<file path="config.mk">
export PLATFORM = ihp-sg13g2
export DESIGN_NAME = jk_pattern_detector
export DESIGN_NICKNAME = d
export VERILOG_FILES = /design/src/rtl/jk_pkg.sv /design/src/rtl/sat_counter.sv /design/src/rtl/jk_pattern_detector.sv
export SDC_FILE = /design/constraint.sdc
export NUM_CORES = 1
export LEC_CHECK = 0
export BUFFER_PORTS_ARGS = -buffer_cell sg13g2_buf_2
export CORE_AREA = 24 24 87 90
export DETAILED_ROUTE_END_ITERATION = 7
export DIE_AREA = 0 0 111 114
export PLACE_DENSITY_LB_ADDON = 0.15
export SLEW_MARGIN = 10
export SYNTH_ARGS = -nofsm -noshare
export SYNTH_HDL_FRONTEND = slang
export SYNTH_SLANG_ARGS = --single-unit
</file>
<file path="constraint.sdc">
create_clock -name clk -period 3.3 [get_ports clk]
set_clock_uncertainty 0.05 [all_clocks]
set_input_delay 0.99 -clock clk [delete_from_list [all_inputs] [get_ports clk]]
set_output_delay 0.99 -clock clk [all_outputs]
set_load 0.02 [all_outputs]
</file>
<file path="src/rtl/jk_pkg.sv">
// Shared defaults and FSM encoding for the JK-stage pattern detector.
package jk_pkg;

    localparam int       DEF_PATTERN_W = 4;
    localparam logic [3:0] DEF_PATTERN = 4'b1011;
    localparam int       DEF_CNT_W     = 8;

    typedef enum logic {
        ST_FILL,
        ST_ARMED
    } state_t;

endpackage

</file>
<file path="src/rtl/sat_counter.sv">
// Up-counter that sticks at all-ones; sat flags the stuck value.
module sat_counter #(
    parameter int W = 8
) (
    input  logic         clk,
    input  logic         rst,
    input  logic         clr,
    input  logic         inc,
    output logic [W-1:0] cnt,
    output logic         sat
);

    logic [W-1:0] cnt_inc;

    assign cnt_inc = cnt + W'(1);

    // NOTE: state registers use non-blocking assignments so every flop samples pre-edge values.
    always_ff @(posedge clk or posedge rst) begin
        if (rst) begin
            cnt <= '0;
            sat <= 1'b0;
        end else if (clr) begin
            cnt <= '0;
            sat <= 1'b0;
        end else if (inc && !sat) begin
            cnt <= cnt_inc;
            sat <= &cnt_inc;
        end
    end

endmodule

</file>
<file path="src/rtl/jk_pattern_detector.sv">
// Overlapping serial pattern detector on the JK stage's Q stream, with a saturating match count.
// Define JK_TOGGLE_COUNT_EN to add toggle_cnt, a saturating count of Q changes between valid samples.
module jk_pattern_detector
    import jk_pkg::*;
#(
    parameter int                   PATTERN_W = DEF_PATTERN_W,
    parameter logic [PATTERN_W-1:0] PATTERN   = DEF_PATTERN,
    parameter int                   CNT_W     = DEF_CNT_W
) (
    input  logic             clk,
    input  logic             rst,
    input  logic             q_in,
    input  logic             q_valid,
    input  logic             clear,
    output logic             armed,
    output logic             match,
    output logic [CNT_W-1:0] match_cnt,
    output logic             cnt_sat
`ifdef JK_TOGGLE_COUNT_EN
    ,
    output logic [CNT_W-1:0] toggle_cnt
`endif
);

    localparam int                FILL_W    = $clog2(PATTERN_W + 1);
    localparam logic [FILL_W-1:0] FILL_FULL = FILL_W'(PATTERN_W);

    state_t               state;
    logic [PATTERN_W-1:0] history;
    logic [PATTERN_W-1:0] next_history;
    logic [FILL_W-1:0]    fill;
    logic [FILL_W-1:0]    next_fill;
    logic                 take;
    logic                 hit;

    // NOTE: every always_comb output gets a value on every path, so no latch can be inferred.
    always_comb begin
        take         = q_valid && !clear;
        next_history = {history[PATTERN_W-2:0], q_in};
        next_fill    = (fill == FILL_FULL) ? fill : fill + FILL_W'(1);
        // The cycle that completes the fill already counts as armed.
        hit          = take && ((state == ST_ARMED) || (next_fill == FILL_FULL))
                       && (next_history == PATTERN);
    end

    always_ff @(posedge clk or posedge rst) begin
        if (rst) begin
            state   <= ST_FILL;
            history <= '0;
            fill    <= '0;
            armed   <= 1'b0;
            match   <= 1'b0;
        end else if (clear) begin
            state   <= ST_FILL;
            history <= '0;
            fill    <= '0;
            armed   <= 1'b0;
            match   <= 1'b0;
        end else begin
            match <= hit;
            if (q_valid) begin
                history <= next_history;
                fill    <= next_fill;
                if (state == ST_FILL && next_fill == FILL_FULL) begin
                    state <= ST_ARMED;
                    armed <= 1'b1;
                end
            end
        end
    end

    sat_counter #(.W(CNT_W)) u_match_cnt (
        .clk (clk),
        .rst (rst),
        .clr (clear),
        .inc (hit),
        .cnt (match_cnt),
        .sat (cnt_sat)
    );

`ifdef JK_TOGGLE_COUNT_EN
    logic toggle_sat;
    logic toggle_inc;

    // history[0] is the previous valid sample; fill==0 means there is none yet.
    assign toggle_inc = take && (fill != '0) && (q_in != history[0]) && !toggle_sat;

    sat_counter #(.W(CNT_W)) u_toggle_cnt (
        .clk (clk),
        .rst (rst),
        .clr (clear),
        .inc (toggle_inc),
        .cnt (toggle_cnt),
        .sat (toggle_sat)
    );
`endif

endmodule

</file>
# After elaboration in Yosys (flattened, before gate mapping)
# Cells that the tools add are included.
op_classes:
  n_reduce_logical: 13
  n_addsub: 2
  bitwise: 1
  n_mux: 13
  n_eq_ne: 3
op_table:
  columns: ["cell", "n"]
  rows:
  - ["8-bit 2-to-1 mux", 2]
  - ["3-bit 2-to-1 mux", 5]
  - ["8-bit by 1-bit adder with 8-bit output (second input constant)", 1]
  - ["8-bit AND reduction", 1]
  - ["3-bit equality test (second input constant)", 2]
  - ["1-bit 2-to-1 mux", 6]
  - ["2-bit nonzero test", 3]
  - ["1-bit logical AND", 5]
  - ["4-bit equality test (second input constant)", 1]
  - ["3-bit by 1-bit adder with 3-bit output (second input constant)", 1]
  - ["1-bit logical NOT", 2]
  - ["2-bit AND reduction", 1]
  - ["1-bit logical OR", 1]
  - ["1-bit inverter", 1]
totals:
  register_bits: 17
  out_inout_bits: 11
  elab_cells: 38
  inputBits: 5

# Depth between registers and ports, before layout
# Gate-level depths: netlist of the first run.
logic_depth:
  ltp_word: 9
  depth_mapped: 5
  depth_no_buf: 4

# By module
# A second synthesis of the first run with hierarchy kept.
unflattened:
  cells_unflattened: 88
  area_unflattened_um2: 1520.4
by_module_without_submodules:
  columns: ["module", "cells_each", "n_inst", "seq_area_each_um2", "area_each_um2"]
  rows:
  - ["sat_counter", 49, 1, 440.9, 832.8]
  - ["jk_pattern_detector", 39, 1, 391.9, 687.6]

# Worst setup path before layout of the first run
# OpenSTA, ideal clock, no wires.
synth_timing:
  path_kind: "input -> register"
  from: "input clear"
  to: "register u_match_cnt.cnt[4]"
  required_time_ps: 3132
  path_buffers: 0
  setup_time_ps: 118
  t_arrival_ps: 1558
  cell_stages: 4
  path_slack_ps: 1574
  path_cell_list: "nand2b_2 nor3_2 nand4_1 mux2_1"
synth_between:
  elab_chain_cells: 6
  word_cells_on_any_way: 7
  classes_between: "mux: 1; reduce/logical: 6"
synth_lines:
  columns: ["element", "line", "text"]
  rows:
  - ["start, declared", "jk_pattern_detector.sv:14", "input logic clear,"]
  - ["1-bit logical NOT", "jk_pattern_detector.sv:38", "take = q_valid && !clear;"]
  - ["1-bit logical AND", "jk_pattern_detector.sv:38", null]
  - ["1-bit logical AND", "jk_pattern_detector.sv:42", "hit = take && ((state == ST_ARMED) || (next_fill == FILL_FULL))"]
  - ["1-bit logical AND", "jk_pattern_detector.sv:43", "&& (next_history == PATTERN);"]
  - ["1-bit logical AND", "sat_counter.sv:25", "end else if (inc && !sat) begin"]
  - ["2-bit nonzero test (no line)", null, null]
  - ["end signal, assigned", "sat_counter.sv:26", "cnt <= cnt_inc;"]
  - ["end, declared", "sat_counter.sv:9", "output logic [W-1:0] cnt,"]
# Several ways; a longest one is shown, not always the timed one.
# A chain may end at the register's enable or synchronous reset.

# Worst setup path in the final report of the first run
layout_timing:
  from: "input clear"
  to: "register u_match_cnt.cnt[5]"
# Same word-level chain as after synthesis.

==> impl_metrics.yaml, run 1 <==
worst_hold_path:
  min_path_cells: 2
  holdPathEnd: "history[2]"
  hold_class: "register to register"
  hp-start: "history[2]"
setup_path:
  cp_slowest_stage_delay_ps: 200
  r2r_end: "u_match_cnt.cnt[0]"
  r2r_setup_slack_ps: 2170
  end_kind: "register"
  cp_top_family: "simple AND/OR/NAND/NOR gates"
  path_max_fanout: 6
  r2r-start: "fill[1]"
  worstPathCellList: "buf_2 > nand2b_2 > nor3_2 > nand4_1 > mux2_1"
  ff2ff_path_depth: 5
  crit_arrival_ps: 1720
  crit_buf_inv: 1
  slowest_stage: "nor3_2"
  cp-start-kind: "input port"
  critPathKind: "input port to register"
  cp.required_ps: 3330
clocking:
  cts_root_buf: "buf_2"
  cts_setup_buffers: 0
  numCtsBuffers: 5
  cts_max_level: 2
  insertion_delay_ps: 200
  path_clk_slew_ps: 60
  clock_sinks: 17
  cts_tree: "built"
  hold_buffers: 0
  cts-resized-gates: 0
  max-clock-path-buffers: 2
sta:
  slew_violations: 0
  final.period_utilization: 0.515
  final.setup.tns_ps: 0
  final-setup-viol-count: 0
  finalHoldViolations: 0
  fin_crit_ps: 1700
  rsz0062_at_grt: "false"
  holdWs_ps: 265
  drv_fanout: 0
  tightest_slew_ps: 223
  slew_headroom: 0.911
  timing.fmax_mhz: 589
synthesis:
  synth_compound_area_frac: 0.0480
  syn-num-nets: 103
  synthXorXnorAreaFrac: 0.0179
  avgSynthCellArea_um2: 16.6
  synthMuxAreaShare: 0.0781
  synth_comb_area_leader: "simple AND/OR/NAND/NOR gates"
  ys_seq_elements: 17
  synth_flop_cell: "dfrbpq_1"
  yosysUniqueCellTypes: 22
  syn_inst: 98
  synth-simple-area-share: 0.301
  ys_seq_area_frac: 0.512
  netlist_area_um2: 1630
  yosysWarnings: 1
floorplan:
  core_area_um2: 3800
  placementRows: 16
  taps: 0
  die-area_um2: 12700
  start_util: 0.427
  ios: 16
  die_h_um: 114
  die_w_um: 111
global_route:
  grt_overflow_total: 0
  grt_util_metal2: 0.0825
  busiest_layer: "Metal2"
  grtUsagemetal3: 0.0551
  grt_pass1_vias: 749
  antenna_found_initial: 0
  grt_pass1_wl_um: 4500
  grt_max_degree: 9
  grt_usage: 0.0335
  metal4_usage: 0
cells_and_area:
  final.fill_count: 237
  stdcell_count: 124
  drive_gt1_frac: 0.185
  area_growth_pct: 13.1
  fin_area_um2: 1840
  diodes: 0
  final_nets: 128
power:
  vdd_drop_max_mv: 0.956
  cellLeakagePower_nw: 129
  powerDensity_nw_per_um2: 209
placement:
  dp.cells: 116
  numPortBuffers: 15
  gp_congestion: 0.485
  hpwl_um: 2100
  postPlaceCellArea_um2: 1780
drt:
  vias: 699
  postRouteAntennaNets: 0
  routed_via_density: 5.64
  wl_per_cell_um: 22.1
  firstDrtPassIters: 4
  first_iter_violations: 42
  drc: 0
  routed_wl_um: 2740
flow_run:
  cap_violations: 0
run_status:
  status: "finished, final reports clean"
==> flip-flops by register name, indices dropped and copies added, names as in the netlist <==
signal           count
u_match_cnt.sat      1
u_match_cnt.cnt      8
match                1
history              3
fill                 3
state                1
==> layout make-up <==
type	instances	area (um^2)	area share
sequential	17	833	0.453
multi-input combinational	71	724	0.394
timing repair buffer	22	187	0.102
clock buffer	5	45.4	0.0247
inverter	6	32.7	0.0178
clock inverter	3	16.3	0.00888
==> layout by cell type, fill, tap and decap left out, types with 2 or more instances in the layout <==
cell type and instances:
nor3_1 3, nand2_1 7, dfrbpq_1 17, buf_2 20
nor2_1 13, nor2b_1 6, nand4_1 2, mux2_1 7
nand2b_1 9, nand3_1 8, buf_1 7, nand3b_1 2
xor2_1 2, a21oi_1 5, inv_1 9
==> routing by layer <==
metal   vias up  wire, um
Metal1      386         -
Metal2      309      1410
Metal3        4      1310
Metal4        0        17
Metal5        -         0
==> Yosys cell counts (3+ instances only) <==
library cell  count  area [um^2]
mux2_1            7          127
nor3_1            3         27.2
buf_1             3         21.8
nor2b_1           6         54.4
nand2b_1          9         81.6
inv_1             6         32.7
dfrbpq_1         17          833
nor2_1           13         94.3
nand3_1           8         72.6
nand2_1           7         50.8
a21oi_1           5         45.4
==> tightest hold or removal path: stages, from the launching register on <==
cell      delay [ps]
dfrbpq_1         190
nand2b_1          40
a21oi_1           50
==> stage by stage <==
stage | setup slack [ps] | total power, mW | util
finish | 1600 | 0.384 | 0.483
global route | 1580 | 0.399 | 0.483
floorplan | 1570 | 0.302 | -
CTS | 1610 | 0.386 | 0.483
detailed placement | 1400 | 0.309 | 0.467
global placement | 1400 | 0.308 | 0.467
==> logic make-up after synthesis <==
family	Yosys count
and+or+nand+nor	54
buffers and inverters	10
AOI/OAI and AO/OA	8
DFF	17
xor gates and xnor gates	2
muxes	7
==> power by group <==
| part | internal [mW] | switching [mW] |
|---|---|---|
| clock network | 0.0328 | 0.0475 |
| logic | 0.00812 | 0.0127 |
| registers | 0.281 | 0.00206 |
==> worst max path at each step <==
stage / endpoint / cells past startpoint / from
2_1_floorplan: u_match_cnt.cnt[4] / 4 / clear
3_3_place_gp: u_match_cnt.cnt[5] / 5 / clear
3_5_place_dp: u_match_cnt.cnt[5] / 5 / clear
4_1_cts: u_match_cnt.cnt[5] / 5 / clear
5_1_grt: u_match_cnt.cnt[5] / 5 / clear
6_report: u_match_cnt.cnt[5] / 5 / clear
No activity file was read; power rests on OpenSTA's default activity.
==> run 2: changes to the inputs <==
clock period = 1.5 ns   (was 3.3 ns; I/O delays follow)
==> run 2 against run 1 <==
Against the previous run:
- global-route usage up 0.14 points
- register-to-register slack worse by 1800 ps
- sequential power rose by 120%
- sequential share of layout area decreased by 0.18 points
- die area unchanged
- critical path type unchanged
- largest power group unchanged
- highest routed layer unchanged
- hold slack worse by 3.0 ps
- non-clock buffer count is 1 higher
- clock power rose by 120%
- final area rose by 0.39%
==> impl_metrics.yaml, run 2 (synthesis results as in run 1) <==
sta:
  slew_headroom: 0.904
  finalHoldViolations: 0
  tightest_slew_ps: 242
  final.period_utilization: 0.787
  timing.fmax_mhz: 847
  drv_fanout: 0
  layout_setup_ws_ps: 320
  fin_crit_ps: 1180
  slew_violations: 0
  final.setup.tns_ps: 0
  final-setup-viol-count: 0
  rsz0062_at_grt: "false"
global_route:
  antenna_found_initial: 0
  grt_pass1_vias: 771
  grt_overflow_total: 0
  grt_usage: 0.0349
  grt_pass1_wl_um: 4700
  grt_max_degree: 9
worst_hold_path:
  holdPathEnd: "history[2]"
  min_path_cells: 2
  hp-start: "history[2]"
  hold_class: "register to register"
setup_path:
  worstPathCellList: "buf_2 > nand2b_2 > nor3_2 > nand4_1 > mux2_1"
  cp.required_ps: 1520
  slowest_stage: "nor3_2"
  r2r_setup_slack_ps: 360
  crit_buf_inv: 1
  end_kind: "register"
  critPathKind: "input port to register"
  cp_slowest_stage_delay_ps: 200
  r2r_end: "u_match_cnt.cnt[5]"
  cp-start-kind: "input port"
  path_max_fanout: 6
  crit_arrival_ps: 1200
  r2r-start: "fill[1]"
  cp_top_family: "simple AND/OR/NAND/NOR gates"
  ff2ff_path_depth: 5
floorplan:
  die-area_um2: 12700
  ios: 16
  taps: 0
  placementRows: 16
  die_w_um: 111
  core_area_um2: 3800
  die_h_um: 114
  start_util: 0.427
cells_and_area:
  drive_gt1_frac: 0.184
  largestRegisters: "u_match_cnt.cnt x8, fill x3, history x3"
  top_register: "u_match_cnt.cnt"
  area_growth_pct: 13.5
  final_nets: 129
  mostFrequentLayoutCells: "20 x buf_2, 17 x dfrbpq_1, 13 x nor2_1"
  final_common_cell: "buf_2"
  largest_reg_flops: 8
  diodes: 0
flow_run:
  cap_violations: 0
clocking:
  cts_max_level: 2
  cts-resized-gates: 0
  cts_root_buf: "buf_2"
  cts_setup_buffers: 0
  numCtsBuffers: 5
  hold_buffers: 0
  cts_tree: "built"
  path_clk_slew_ps: 60
  max-clock-path-buffers: 2
  insertion_delay_ps: 190
  clock_sinks: 17
drt:
  firstDrtPassIters: 4
  drc: 0
  first_iter_violations: 34
  routed_via_density: 5.70
  vias: 712
  postRouteAntennaNets: 0
  wl_per_cell_um: 23.2
  routed_wl_um: 2900
power:
  pwr-share-comb: 0.055
  powerDensity_nw_per_um2: 460
  sw_frac_of_total: 0.166
  seqPwrFrac: 0.732
  net-switching-power_mw: 0.141
  vdd_drop_max_mv: 1.92
  power_frac_clock: 0.212
  power.internal_mw: 0.709
  cellLeakagePower_nw: 127
run_status:
  status: "finished, final reports clean"
placement:
  gp_congestion: 0.487
  pre_cts_ws_ps: 117
  numPortBuffers: 15
  hpwl_um: 2190
run 2: final cells by class:
cell class / count / area (um^2)
Sequential cell: 17 / 833
Timing Repair Buffer: 23 / 194
Fill cell: 238 / 1960
Inverter: 6 / 32.7
Multi-Input combinational cell: 71 / 724
Clock inverter: 3 / 16.3
Clock buffer: 5 / 45.4
run 2: worst max-delay path by stage:
stage	from	end	slack (ps)	cells after the start
finish	clear	u_match_cnt.cnt[4]	320	5
global route	fill[1]	u_match_cnt.cnt[5]	260	5
CTS	clear	u_match_cnt.cnt[4]	310	5
detailed placement	clear	u_match_cnt.cnt[5]	120	5
global placement	q_valid	u_match_cnt.cnt[5]	150	5
floorplan	clear	u_match_cnt.cnt[4]	310	4
run 2: power groups by stage:
| stage | combinational (mW) | sequential [mW] | clock, mW |
|---|---|---|---|
| floorplan | 0.0328 | 0.632 | 0 |
| global placement | 0.0466 | 0.633 | 0 |
| detailed placement | 0.0475 | 0.633 | 0 |
| CTS | 0.0479 | 0.622 | 0.188 |
| global route | 0.0535 | 0.621 | 0.208 |
| finish | 0.0470 | 0.622 | 0.180 |
run 2: metal layers:
| metal | part of all wire | wire (um) | global-route usage | vias up |
|---|---|---|---|---|
| Metal1 | - | - | - | 390 |
| Metal2 | 0.54 | 1560 | 0.0860 | 314 |
| Metal3 | 0.45 | 1300 | 0.0574 | 8 |
| Metal4 | 0.012 | 36 | 0 | 0 |
| Metal5 | 0 | 0 | 0 | - |
run 2: metrics by stage:
step                hold slack, ps  total power [mW]  instance area (um^2)  instances   util
floorplan                      231             0.665                  1630         98      -
global placement               243             0.679                  1780        117  0.469
detailed placement             245             0.680                  1780        117  0.469
CTS                            262             0.858                  1850        125  0.485
global route                   287             0.882                  1850        125  0.485
finish                         262             0.850                  1850        125  0.485
run 2: worst reg2reg max path: stages (launching register included):
cell	delay, ps
dfrbpq_1	210
nand2b_1	110
a22oi_1	140
buf_1	190
nand4_1	160
mux2_1	160
==> run 3: changes to the inputs <==
clock period = 1.2 ns   (was 1.5 ns; I/O delays follow)
==> run 3 against run 2 <==
Against the previous run:
- hold slack better by 4.3 ps
- total power is 24% higher
- sequential power is 25% higher
- clock power is 21% higher
- core utilization is 0.76 points higher
- count of clock-buffer cells in the layout stayed put
- sequential cell count stayed put
- critical endpoint is now u_match_cnt.cnt[5]
- largest cell class unchanged
- largest power group unchanged
==> impl_metrics.yaml, run 3 (synthesis results as in run 1) <==
run_status:
  status: "finished, final reports clean"
cells_and_area:
  largest_reg_flops: 8
  seq_area_um2: 833
  top_register: "u_match_cnt.cnt"
  final.fill_count: 241
  largestRegisters: "u_match_cnt.cnt x8, fill x3, history x3"
  area_growth_pct: 15.3
  diodes: 0
  final_nets: 133
  final_common_cell: "buf_2"
  multi_input_area_um2: 724
  mostFrequentLayoutCells: "20 x buf_2, 17 x dfrbpq_1, 13 x nor2_1"
  drive_gt1_frac: 0.178
  final_util: 0.493
global_route:
  grt_overflow_total: 0
  grt_pass1_vias: 753
  antenna_found_initial: 0
  grt_pass1_wl_um: 4460
  grt_max_degree: 9
  grt_usage: 0.0334
flow_run:
  cap_violations: 0
floorplan:
  die-area_um2: 12700
  die_h_um: 114
  start_util: 0.427
  taps: 0
  core_area_um2: 3800
  die_w_um: 111
  placementRows: 16
  ios: 16
setup_path:
  crit_arrival_ps: 1090
  cp_top_family: "simple AND/OR/NAND/NOR gates"
  worstPathCellList: "nand2b_1 > a22oi_1 > buf_1 > nand4_1 > mux2_1"
  ff2ff_path_depth: 5
  r2r-start: "fill[1]"
  cp_slowest_stage_delay_ps: 210
  cp-start-kind: "register"
  critPathKind: "register to register"
  r2r_end: "u_match_cnt.cnt[5]"
  slowest_stage: "dfrbpq_1"
  cp.required_ps: 1220
  path_max_fanout: 8
  r2r_setup_slack_ps: 130
  end_kind: "register"
  crit_buf_inv: 1
placement:
  hpwl_um: 2160
  pre_cts_ws_ps: -44.7
  numPortBuffers: 15
  gp_congestion: 0.491
sta:
  rsz0062_at_grt: "false"
  holdWs_ps: 266
  final.setup.tns_ps: 0
  tightest_slew_ps: 237
  final.period_utilization: 0.891
  fin_crit_ps: 1070
  layout_setup_ws_ps: 131
  slew_violations: 0
  slew_headroom: 0.906
  finalHoldViolations: 0
  drv_fanout: 0
  timing.fmax_mhz: 935
  final-setup-viol-count: 0
clocking:
  cts_max_level: 2
  cts_root_buf: "buf_2"
  cts_setup_buffers: 0
  numCtsBuffers: 5
  max-clock-path-buffers: 2
  insertion_delay_ps: 190
  cts-resized-gates: 0
  hold_buffers: 0
  cts_tree: "built"
  clock_sinks: 17
  path_clk_slew_ps: 60
worst_hold_path:
  holdPathEnd: "history[2]"
  hp-start: "history[2]"
  min_path_cells: 2
  hold_class: "register to register"
drt:
  wl_per_cell_um: 21.0
  drc: 0
  routed_via_density: 5.50
  firstDrtPassIters: 4
  postRouteAntennaNets: 0
  first_iter_violations: 58
  routed_wl_um: 2710
  vias: 709
power:
  seqPwrFrac: 0.738
  power.internal_mw: 0.887
  vdd_drop_max_mv: 3.81
  pwr-share-comb: 0.056
  p_total_mw: 1.06
  sw_frac_of_total: 0.159
  cellLeakagePower_nw: 125
  powerDensity_nw_per_um2: 563
  net-switching-power_mw: 0.168
  power_frac_clock: 0.206
run 3: cell count changes in the layout (fill, tap and decap cells not counted), sizes merged:
cell | before | now
buf | 28 | 32
run 3: how the worst max path moves through the flow:
stage / start / endpoint / slack, ps / cells past startpoint
floorplan: clear / u_match_cnt.cnt[4] / 100 / 4
global placement: clear / u_match_cnt.cnt[5] / -5 / 5
detailed placement: clear / u_match_cnt.cnt[5] / -40 / 5
CTS: fill[1] / u_match_cnt.cnt[5] / 120 / 5
global route: fill[1] / u_match_cnt.cnt[5] / 6 / 5
finish: fill[1] / u_match_cnt.cnt[5] / 130 / 5
run 3: metrics by stage:
step           area [um^2]  instances
6_report              1870        129
2_1_floorplan         1630         98
3_3_place_gp          1810        121
3_5_place_dp          1810        121
5_1_grt               1870        129
4_1_cts               1870        129
run 3: worst reg2reg max path, stage delays in order, from the launching register on:
cell	delay, ps
dfrbpq_1	210
nand2b_1	110
a22oi_1	100
buf_1	170
nand4_1	140
mux2_1	160
run 3: layer usage:
metal / wire [um] / global-route usage / share of wire / up-vias
Metal2: 1450 / 0.0802 / 0.53 / 302
Metal1: - / - / - / 397
Metal4: 27 / 0 / 0.010 / 0
Metal5: 0 / 0 / 0 / -
Metal3: 1230 / 0.0566 / 0.46 / 10
run 3: layout make-up:
class | instances | area share
Clock buffer | 5 | 0.0242
Sequential cell | 17 | 0.444
Multi-Input combinational cell | 71 | 0.386
Clock inverter | 3 | 0.00871
Timing Repair Buffer | 27 | 0.119
Inverter | 6 | 0.0174
run 3: power groups by stage:
| stage | combinational, mW | clock, mW | sequential, mW |
|---|---|---|---|
| detailed placement | 0.0594 | 0 | 0.791 |
| global placement | 0.0582 | 0 | 0.791 |
| global route | 0.0669 | 0.257 | 0.777 |
| finish | 0.0593 | 0.218 | 0.779 |
| CTS | 0.0597 | 0.226 | 0.778 |
| floorplan | 0.0410 | 0 | 0.790 |
